## config.mk

```make
export PLATFORM = asap7
export DESIGN_NAME = seg7_msg_sequencer_flat
export DESIGN_NICKNAME = d
export VERILOG_FILES = /design/src/rtl/seg7_msg_sequencer_if.sv /design/src/rtl/seg7_msg_sequencer.sv /design/src/flat_wrapper.sv
export SDC_FILE = /design/constraint.sdc
export NUM_CORES = 1
export LEC_CHECK = 0
export BUFFER_PORTS_ARGS = -buffer_cell BUFx2_ASAP7_75t_R
export CAP_MARGIN = 25
export CORE_UTILIZATION = 45
export CORNER = TC
export DETAILED_ROUTE_END_ITERATION = 10
export MAX_ROUTING_LAYER = M5
export SETUP_SLACK_MARGIN = 2.0
export SYNTH_ARGS = -nofsm -noshare
export SYNTH_HDL_FRONTEND = slang
export SYNTH_SLANG_ARGS = --single-unit
export TNS_END_PERCENT = 5
```

## constraint.sdc

```tcl
# times in ps, capacitances in fF
create_clock -name clk -period 530 [get_ports clk]
set_clock_uncertainty 15 [all_clocks]
set_input_delay 79.5 -clock clk [delete_from_list [all_inputs] [get_ports clk]]
set_output_delay 79.5 -clock clk [all_outputs]
set_load 0.5 [all_outputs]
```

## src/rtl/seg7_msg_sequencer_if.sv

```systemverilog
// Control and display bus of the seven-segment message sequencer.
// Controls are driven by the master; the sequencer (slave) returns the registered display state.
interface seg7_msg_sequencer_if #(
    parameter int IDX_W = 4
);
    logic [1:0]       mode;
    logic [2:0]       rate_sel;
    logic             pause;
    logic             step;
    logic             start;
    logic [7:0]       seg;
    logic [IDX_W-1:0] index;
    logic             done;
    logic             wrap;

    modport master (
        output mode, rate_sel, pause, step, start,
        input  seg, index, done, wrap
    );

    modport slave (
        input  mode, rate_sel, pause, step, start,
        output seg, index, done, wrap
    );
endinterface

```

## src/rtl/seg7_msg_sequencer.sv

```systemverilog
// Steps a fixed seven-segment pattern table in scroll/bounce/one-shot/hold modes.
// Latency: one edge from any control input to seg/index/done/wrap.
// No backpressure: the display consumes every pattern; pause/step gate the stepping.
module seg7_msg_sequencer #(
    parameter int                   MSG_LEN    = 15,
    parameter logic [MSG_LEN*8-1:0] MSG        = {8'h0E, 8'h3E, 8'h15, 8'h7E, 8'h5F,
                                                  8'h0E, 8'h3E, 8'h5F, 8'h0E, 8'h7E,
                                                  8'h15, 8'h4F, 8'h5B, 8'h80, 8'h00},
    parameter int                   BASE_SHIFT = 0,
    parameter int                   DIV_W      = 24,
    localparam int                  IDX_W      = $clog2(MSG_LEN)
) (
    input  logic                 clk,
    input  logic                 rst_n,
    seg7_msg_sequencer_if.slave  bus
);

    typedef enum logic [1:0] {
        MODE_SCROLL  = 2'd0,
        MODE_BOUNCE  = 2'd1,
        MODE_ONESHOT = 2'd2,
        MODE_HOLD    = 2'd3
    } mode_t;

    localparam int               SH_W = $clog2(DIV_W + 1);
    localparam logic [IDX_W-1:0] LAST = IDX_W'(MSG_LEN - 1);
    localparam logic [IDX_W-1:0] ONE  = IDX_W'(1);

    mode_t            mode;
    logic [SH_W-1:0]  shamt;
    logic [DIV_W-1:0] pre_lim;
    logic [DIV_W-1:0] pre_q, pre_nxt;
    logic [IDX_W-1:0] idx_q, idx_nxt;
    logic             dir_q, dir_nxt;
    logic             done_q, done_nxt;
    logic             wrap_q, wrap_nxt;
    logic [7:0]       seg_q, seg_nxt;
    logic             tick;
    logic             adv;

    assign mode    = mode_t'(bus.mode);
    assign shamt   = SH_W'(BASE_SHIFT) + SH_W'(bus.rate_sel);
    assign pre_lim = (DIV_W'(1) << shamt) - DIV_W'(1);

    // A >= compare so a shrinking period fires immediately rather than wrapping the counter.
    assign tick = !bus.pause && (pre_q >= pre_lim);
    assign adv  = (tick || (bus.pause && bus.step)) && (mode != MODE_HOLD);

    always_comb begin
        pre_nxt = pre_q;
        if (bus.start || tick) begin
            pre_nxt = '0;
        end else if (!bus.pause) begin
            pre_nxt = pre_q + DIV_W'(1);
        end
    end

    always_comb begin
        idx_nxt  = idx_q;
        dir_nxt  = (mode == MODE_BOUNCE) ? dir_q : 1'b1;
        done_nxt = (mode == MODE_ONESHOT) ? done_q : 1'b0;
        wrap_nxt = 1'b0;
        if (bus.start) begin
            idx_nxt  = '0;
            dir_nxt  = 1'b1;
            done_nxt = 1'b0;
        end else if (adv) begin
            unique case (mode)
                MODE_SCROLL: begin
                    if (idx_q == LAST) begin
                        idx_nxt  = '0;
                        wrap_nxt = 1'b1;
                    end else begin
                        idx_nxt = idx_q + ONE;
                    end
                end
                MODE_BOUNCE: begin
                    // Endpoints turn around immediately so each end is shown once per pass.
                    if (dir_q) begin
                        if (idx_q == LAST) begin
                            dir_nxt = 1'b0;
                            idx_nxt = LAST - ONE;
                        end else begin
                            idx_nxt = idx_q + ONE;
                        end
                    end else begin
                        if (idx_q == '0) begin
                            dir_nxt = 1'b1;
                            idx_nxt = ONE;
                        end else begin
                            idx_nxt = idx_q - ONE;
                        end
                    end
                    wrap_nxt = (idx_q == ONE) && (idx_nxt == '0);
                end
                MODE_ONESHOT: begin
                    if (idx_q == LAST) begin
                        done_nxt = 1'b1;
                    end else begin
                        idx_nxt = idx_q + ONE;
                    end
                end
                default: begin
                    idx_nxt = idx_q;
                end
            endcase
        end
    end

    assign seg_nxt = MSG[{idx_nxt, 3'b000} +: 8];

    always_ff @(posedge clk or negedge rst_n) begin
        if (!rst_n) begin
            pre_q  <= '0;
            idx_q  <= '0;
            dir_q  <= 1'b1;
            done_q <= 1'b0;
            wrap_q <= 1'b0;
            seg_q  <= 8'h00;
        end else begin
            pre_q  <= pre_nxt;
            idx_q  <= idx_nxt;
            dir_q  <= dir_nxt;
            done_q <= done_nxt;
            wrap_q <= wrap_nxt;
            seg_q  <= seg_nxt;
        end
    end

    assign bus.seg   = seg_q;
    assign bus.index = idx_q;
    assign bus.done  = done_q;
    assign bus.wrap  = wrap_q;

endmodule

```

## src/flat_wrapper.sv

```systemverilog
// flat-port wrapper written by rule: the top's interface ports become plain ports
module seg7_msg_sequencer_flat 
#(
    parameter int                   MSG_LEN    = 15,
    parameter logic [MSG_LEN*8-1:0] MSG        = {8'h0E, 8'h3E, 8'h15, 8'h7E, 8'h5F,
                                                  8'h0E, 8'h3E, 8'h5F, 8'h0E, 8'h7E,
                                                  8'h15, 8'h4F, 8'h5B, 8'h80, 8'h00},
    parameter int                   BASE_SHIFT = 0,
    parameter int                   DIV_W      = 24,
    localparam int                  IDX_W      = $clog2(MSG_LEN)
)
  (clk, rst_n, bus_mode, bus_rate_sel, bus_pause, bus_step, bus_start, bus_seg, bus_index, bus_done, bus_wrap);
  seg7_msg_sequencer_if #(.IDX_W(4)) bus_i ();
  input  logic clk;
  input  logic rst_n;
  input wire logic [$bits(bus_i.mode)-1:0] bus_mode;
  input wire logic [$bits(bus_i.rate_sel)-1:0] bus_rate_sel;
  input wire logic [$bits(bus_i.pause)-1:0] bus_pause;
  input wire logic [$bits(bus_i.step)-1:0] bus_step;
  input wire logic [$bits(bus_i.start)-1:0] bus_start;
  output wire logic [$bits(bus_i.seg)-1:0] bus_seg;
  output wire logic [$bits(bus_i.index)-1:0] bus_index;
  output wire logic [$bits(bus_i.done)-1:0] bus_done;
  output wire logic [$bits(bus_i.wrap)-1:0] bus_wrap;
  assign bus_i.mode = bus_mode;
  assign bus_i.rate_sel = bus_rate_sel;
  assign bus_i.pause = bus_pause;
  assign bus_i.step = bus_step;
  assign bus_i.start = bus_start;
  assign bus_seg = bus_i.seg;
  assign bus_index = bus_i.index;
  assign bus_done = bus_i.done;
  assign bus_wrap = bus_i.wrap;
  seg7_msg_sequencer #(.MSG_LEN(MSG_LEN), .MSG(MSG), .BASE_SHIFT(BASE_SHIFT), .DIV_W(DIV_W)) u_core (.clk(clk), .rst_n(rst_n), .bus(bus_i));
endmodule
```

==> results of run 1 <==
path summary, 6_finish.rpt:
path	end	slack (ps)	cells past startpoint
max	u_core.pre_q[22]	78	8
min	u_core.pre_q[17]	31	1
max reg2reg	u_core.pre_q[22]	78	8
min reg2reg	u_core.pre_q[18]	49	1
max in group asynchronous	u_core.dir_q	387	1
min in group clk	u_core.bus.done	38	3
per-stage QoR:
| stage | util [%] | setup WS, ps |
|---|---|---|
| finish | 51.6 | 77.9 |
| detailed placement | 50.7 | 82.7 |
| CTS | 51.6 | 77.8 |
| global route | 51.6 | 66.6 |
| global placement | 50.7 | 85.3 |
| floorplan | - | 96.3 |
flip-flops by register name (all words and copies together) (netlist names):
name and flops:
u_core.dir_q 1, u_core.bus.index 4, u_core.bus.seg 7, u_core.bus.done 1, u_core.pre_q 24, u_core.bus.wrap 1
worst max-delay path, stage by stage (launching register included):
cell	delay, ps
DFFASRHQNx1	93
OR4x1	51
AO21x2	35
OR4x2	56
OR2x2	38
OR4x2	54
OR3x1	39
XOR2x2	38
AND2x4	18
synthesized netlist by cell type (2+ instances only):
cell / n / area, µm²
DFFASRHQNx1: 38 / 14.4
OR3x1: 27 / 2.36
INVx1: 24 / 1.05
AND3x1: 20 / 1.75
AO21x1: 17 / 1.49
BUFx2: 17 / 1.24
NAND2x1: 16 / 1.40
OA21x2: 14 / 1.43
AND4x1: 13 / 1.33
NOR2x1: 11 / 0.962
OR2x2: 9 / 0.787
AOI21x1: 8 / 0.933
AND2x2: 7 / 0.612
OA211x2: 7 / 0.816
OAI21x1: 6 / 0.700
OR4x1: 5 / 0.510
XOR2x2: 5 / 0.802
AND5x1: 3 / 0.350
AO221x1: 3 / 0.437
AO22x1: 2 / 0.262
BUFx6f: 2 / 0.292
OR4x2: 2 / 0.233
XNOR2x2: 2 / 0.321
layer usage:
layer | share of wire [%] | vias up | global-route usage, %
M7 | 0 | - | -
M6 | 0 | 0 | -
M5 | 1.9 | 0 | 1.55
M4 | 6.8 | 16 | 1.62
M3 | 48 | 129 | 12.8
M2 | 43 | 1521 | 17.3
M1 | - | 1029 | -
power breakdown:
group | switching, mW | internal [mW]
logic | 0.0289 | 0.0252
clock network | 0.0295 | 0.0175
registers | 0.00591 | 0.0585
total | 0.0644 | 0.101
layout make-up:
cell class / count / area (µm²) / area share [%]
multi-input combinational: 190 / 19.5 / 47.2
sequential: 38 / 14.4 / 34.9
timing repair buffer: 27 / 2.03 / 4.92
tap: 66 / 1.92 / 4.67
tie: 38 / 1.66 / 4.03
inverter: 24 / 1.05 / 2.55
clock buffer: 6 / 0.539 / 1.31
clock inverter: 2 / 0.146 / 0.354
kinds of logic after synthesis:
group / count (synthesis) / share of synthesized area, %
AND/OR/NAND/NOR: 117 / 29.7
AO/OA/AOI/OAI: 65 / 20.2
buffers and inverters: 43 / 7.07
flip-flops: 38 / 39.5
XOR/XNOR: 7 / 3.08
adder cells (fa/ha/maj): 1 / 0.400
other: 1 / 0.120
==> results by group, run 1 <==
Floorplan
  • Effective utilization at floorplan: 45.7%
  • Die area: 121 µm²
  • Core Rows: 33
  • Core Footprint: 79.9 µm²
  • I/O pin count: 24
  • Die width: 11.0 µm
  • Height of the chip: 11.0 µm

Synth
  • Post-Synthesis Cells: 272
  • Ys flop type: DFFASRHQNx1
  • Post-synthesis sequential area ratio: 39.5%
  • Syn Area/Cell: 0.134 µm²
  • Number of synthesized register bits: 38
  • Synth unique cells: 37
  • FFs w/ async S/R, synth: 100%
  • Ys Warns: 1
  • Cell Area, Synth: 36.5 µm²

Power and ir drop
  • Leakage power: 30.1 nW
  • Total power: 0.166 mW
  • Worst IR drop on VDD: 1110 µV
  • Pwr dens: 4020 mW/mm²

Worst setup path
  • Critical Path End Type: flop
  • Worst EP arrival: 478 ps
  • Reg2Reg Launch Point: u_core.pre_q[1]
  • Critical path startpoint: u_core.pre_q[1]
  • CP Launch Type: flop
  • Crit path max fanout: 8
  • WS Path Type: reg2reg
  • Worst path required time: 556 ps

Clock tree
  • CTS tree: done
  • Clk buf depth: 2
  • CTS Sinks: 38
  • Post-CTS resize count: 0
  • Hold-fix buffers, CTS: 0
  • Postcts setup bufs: 0
  • H-tree depth: 2
  • Worst-Skew Late Latency: 55 ps
  • Clock root buffer: BUFx2
  • Reg clk slew, reported paths: 40 ps
  • CTS Buf Count: 5

Placement
  • GP Congestion: 0.575
  • Placed Cells: 383
  • IO Port Bufs: 23
  • Post-DP Area: 40.5 µm²
  • HPWL Detailed: 490 µm

Detailed routing
  • Vias: 2,695
  • Routed wl M3: 323 µm
  • First-pass iteration count of the detailed router: 2
  • DRT antenna net count: 0
  • Drt total wl: 677 µm
  • Routed len/inst: 1.73 µm
  • Via density: 6.89
  • Drt initial violations: 47
  • M2 WL: 293 µm
  • M4 routed WL: 46 µm
  • Remaining DRCs: 0

Global route
  • Global Route Usage Sum: 8.86%
  • Largest net degree at the start of global routing: 39
  • First-pass GRT wire length: 1090 µm
  • Vias in the first global route: 2,319
  • Global route total overflow: 0

Cells and area
  • Fraction of layout cells with a size suffix above 1: 27.7%
  • Most frequent cells in the layout: DFFASRHQNx1 (38), TIEHIx1 (38), BUFx2 (28)
  • Final nets: 334
  • Diode count: 0
  • Area Growth Syn to Fin: 12.9%
  • Non-Filler Instances: 391
  • Final Cell Area: 41.2 µm²
  • Fillers: 447

STA
  • Hold_ws: 30.5 ps
  • Final period util: 85.3%
  • Slew Limit Fails: 0
  • Final setup TNS: 0 ps
  • Final setup violation count: 0
  • Slew @ Worst Pin: 170 ps
  • Crit path time final: 452 ps
  • Max Fclk: 2210 MHz
  • Final Hold Fails: 0
  • RSZ-0062 raised after global routing: no
  • Worst relative slew slack: 47.0%

Status
  • Status: complete, no violations

Hold path
  • HP Class: in2async

Flow run
  • Max Cap Viol: 0
(Power assumes the default switching activity.)
==> run 2: changes to the inputs <==
--- a/config.mk
+++ b/config.mk
@@ -5,6 +5,7 @@
 export SDC_FILE = /design/constraint.sdc
 export NUM_CORES = 1
 export LEC_CHECK = 0
+export ABC_AREA = 1
 export BUFFER_PORTS_ARGS = -buffer_cell BUFx2_ASAP7_75t_R
 export CAP_MARGIN = 25
 export CORE_UTILIZATION = 45
==> results by group, run 2 <==
Synth
  • Ys Warns: 1 (unchanged)
  • Ys flop type: DFFASRHQNx1
  • Synth unique cells: 32 (-14%)
  • Post-synthesis sequential area ratio: 38.6% (-0.89 points)
  • Count leader, synth: INVx1
  • Synth cell count leaders: INVx1 (48), NAND2x1 (40), DFFASRHQNx1 (38), NOR2x1 (26), AOI21x1 (22)
  • Synth top area share: 38.6% (-0.89 points)
  • Post-Synthesis Cells: 284 (+4.4%)
  • Syn Area/Cell: 0.131 µm² (-2.0%)
  • FFs w/ async S/R, synth: 100% (unchanged)
  • Number of synthesized register bits: 38 (unchanged)
  • Cell Area, Synth: 37.3 µm² (+2.3%)
  • Most area-consuming cells after synthesis: DFFASRHQNx1 (39%), NAND2x1 (9.4%), AOI21x1 (6.9%)
  • Synth area leader: DFFASRHQNx1

Cells and area
  • Area Growth Syn to Fin: 12.7%
  • Leading cell type in the layout, fill and taps excluded: INVx1
  • Number of flip-flops in the largest register: 24 (unchanged)
  • Area of the multi-input gates: 19.2 µm² (-1.6%)
  • Fillers: 460 (+2.9%)
  • Non-Filler Instances: 407 (+4.1%)
  • Storage element area: 14.4 µm² (unchanged)
  • Final nets: 350 (+4.8%)
  • Most flops, register: u_core.pre_q
  • Diode count: 0 (unchanged)
  • Final Cell Area: 42.1 µm² (+2.1%)
  • Fraction of layout cells with a size suffix above 1: 15.8% (-12 points)
  • Most frequent cells in the layout: INVx1 (48), NAND2x1 (40), DFFASRHQNx1 (38), TIEHIx1 (38), BUFx2 (28)

STA
  • Max Fclk: 2400 MHz (+8.4%)
  • Final setup TNS: 0 ps (unchanged)
  • RSZ-0062 raised after global routing: no
  • Worst relative slew slack: 45.4% (-1.6 points)
  • Final Hold Fails: 0 (unchanged)
  • Crit path time final: 417 ps (-35.0 ps)
  • Final period util: 78.7% (-6.6 points)
  • Final setup violation count: 0 (unchanged)
  • Slew @ Worst Pin: 175 ps (+5.00 ps)
  • Final worst setup slack: 113 ps (+35.0 ps)
  • Slew Limit Fails: 0 (unchanged)

Detailed routing
  • Via density: 6.10 (-12%)
  • First-pass iteration count of the detailed router: 3 (+1)
  • M2 WL: 285 µm (-2.7%)
  • Remaining DRCs: 0 (unchanged)
  • Routed len/inst: 1.54 µm (-11%)
  • Drt initial violations: 35 (-26%)
  • Drt total wl: 626 µm (-7.5%)
  • Vias: 2,481 (-7.9%)
  • Top Layer Used: M5
  • DRT antenna net count: 0 (unchanged)
  • Routed wl M3: 296 µm (-8.4%)
  • M4 routed WL: 32 µm (-30%)

Worst setup path
  • FF-to-FF End: u_core.bus.seg[3]
  • Worst EP arrival: 440 ps (-38 ps)
  • Crit path max-delay cell type: DFFASRHQNx1
  • Reg2Reg Launch Point: u_core.pre_q[0]
  • Crit path cell chain: NAND3x1 > INVx1 > NOR2x1 > NOR2x1 > NOR3x1 > OAI21x1 > AOI21x1 > AOI21x1 > NAND2x2 > INVx5 > NAND2x1 > AO21x2
  • Peak per-stage delay on the critical path: 101 ps (+8 ps)
  • Crit-path leading delay family: simple AND/OR/NAND/NOR gates
  • WS Path Type: reg2reg
  • Crit path max fanout: 8 (unchanged)
  • CP Launch Type: flop
  • Worst path required time: 553 ps (-3 ps)
  • Reg-to-reg slack, setup: 113 ps (+35 ps)
  • Worst Path Buf+Inv: 2 (+2)
  • Critical Path End Type: flop
  • Worst reg2reg path depth: 12 (+4)

Clock tree
  • CTS tree: done
  • Clk buf depth: 2 (unchanged)
  • Postcts setup bufs: 0 (unchanged)
  • CTS Sinks: 38 (unchanged)
  • Clock root buffer: BUFx2
  • Post-CTS resize count: 0 (unchanged)
  • H-tree depth: 2 (unchanged)
  • Hold-fix buffers, CTS: 0 (unchanged)
  • Reg clk slew, reported paths: 38 ps (-2 ps)
  • Worst-Skew Late Latency: 53 ps (-2 ps)
  • CTS Buf Count: 5 (unchanged)

Global route
  • Global route total overflow: 0 (unchanged)
  • Largest net degree at the start of global routing: 39 (unchanged)
  • Vias in the first global route: 2,256 (-2.7%)
  • First-pass GRT wire length: 1060 µm (-2.5%)
  • Global Route Usage Sum: 8.63% (-0.23 points)

Placement
  • IO Port Bufs: 23 (unchanged)
  • HPWL Detailed: 464 µm (-5.4%)
  • Place WS: 107 ps (+24.6 ps)
  • Placed Cells: 399 (+4.2%)
  • Post-DP Area: 41.3 µm² (+1.8%)
  • GP Congestion: 0.590 (+2.6%)

Hold path
  • Hold path depth: 3
  • Hold Crit Start: bus_mode[0]
  • HP Class: in2reg
  • Hold path endpoint: u_core.bus.done

Power and ir drop
  • Pwr dens: 3480 mW/mm² (-13%)
  • Leakage power: 28.4 nW (-5.8%)
  • Worst IR drop on VDD: 1110 µV (+0.42%)

Floorplan
  • Core Footprint: 80.8 µm² (+1.2%)
  • Effective utilization at floorplan: 46.2% (+0.50 points)
  • Die area: 123 µm² (+1.9%)
  • Die width: 11.1 µm (+0.95%)
  • Core Rows: 33 (unchanged)
  • I/O pin count: 24 (unchanged)
  • Height of the chip: 11.1 µm (+0.95%)

Flow run
  • Max Cap Viol: 0 (unchanged)

Status
  • Status: complete, no violations
==> run 2: power breakdown <==
part / internal (mW) / switching, mW / total (mW)
clock network: 0.0247 / 0.0290 / 0.0537
registers: 0.0527 / 0.00297 / 0.0556
logic: 0.0125 / 0.0246 / 0.0372
==> run 2: logic make-up after synthesis <==
group	after synthesis	share of synthesized area (%)
xor+xnor	3	1.29
compound gates	58	17.6
buf+inv	64	10.0
simple gates	120	32.4
other cells	1	0.117
flops	38	38.6
==> run 2: routing by layer <==
layer	global-route usage [%]	up-vias
M7	-	-
M6	-	0
M5	1.30	0
M4	1.64	14
M3	12.8	89
M2	16.5	1408
M1	-	970
==> run 2: through the flow <==
stage	utilization [%]	hold slack (ps)	total power, mW
6_report	52.1	31.9	0.147
5_1_grt	52.1	30.4	0.153
4_1_cts	52.1	29.1	0.148
3_5_place_dp	51.0	43.7	0.0946
3_3_place_gp	51.0	43.3	0.0946
2_1_floorplan	-	37.8	0.0896
==> run 2: layout make-up <==
cell class | instances | area share (%)
sequential | 38 | 34.2
timing repair buffer | 23 | 3.98
inverter | 53 | 5.78
clock inverter | 1 | 0.208
tap | 66 | 4.57
multi-input combinational | 181 | 45.5
clock buffer | 7 | 1.77
tie | 38 | 3.95
==> run 2: worst register-to-register path: stages (launching register included) <==
cell         delay (ps)
DFFASRHQNx1         101
NAND3x1              46
INVx1                16
NOR2x1               15
NOR2x1               18
NOR3x1               19
OAI21x1              16
AOI21x1              44
AOI21x1              25
NAND2x2              34
INVx5                18
NAND2x1              13
AO21x2               23
==> run 2: worst max path at each step <==
| stage | start | endpoint | cells after the start |
|---|---|---|---|
| 6_report | u_core.pre_q[0] | u_core.bus.seg[3] | 12 |
| 5_1_grt | u_core.pre_q[0] | u_core.bus.seg[3] | 12 |
| 4_1_cts | u_core.pre_q[0] | u_core.bus.seg[3] | 12 |
| 3_5_place_dp | bus_rate_sel[2] | u_core.bus.seg[0] | 13 |
| 3_3_place_gp | bus_rate_sel[2] | u_core.bus.seg[0] | 13 |
| 2_1_floorplan | bus_rate_sel[2] | u_core.bus.seg[0] | 13 |
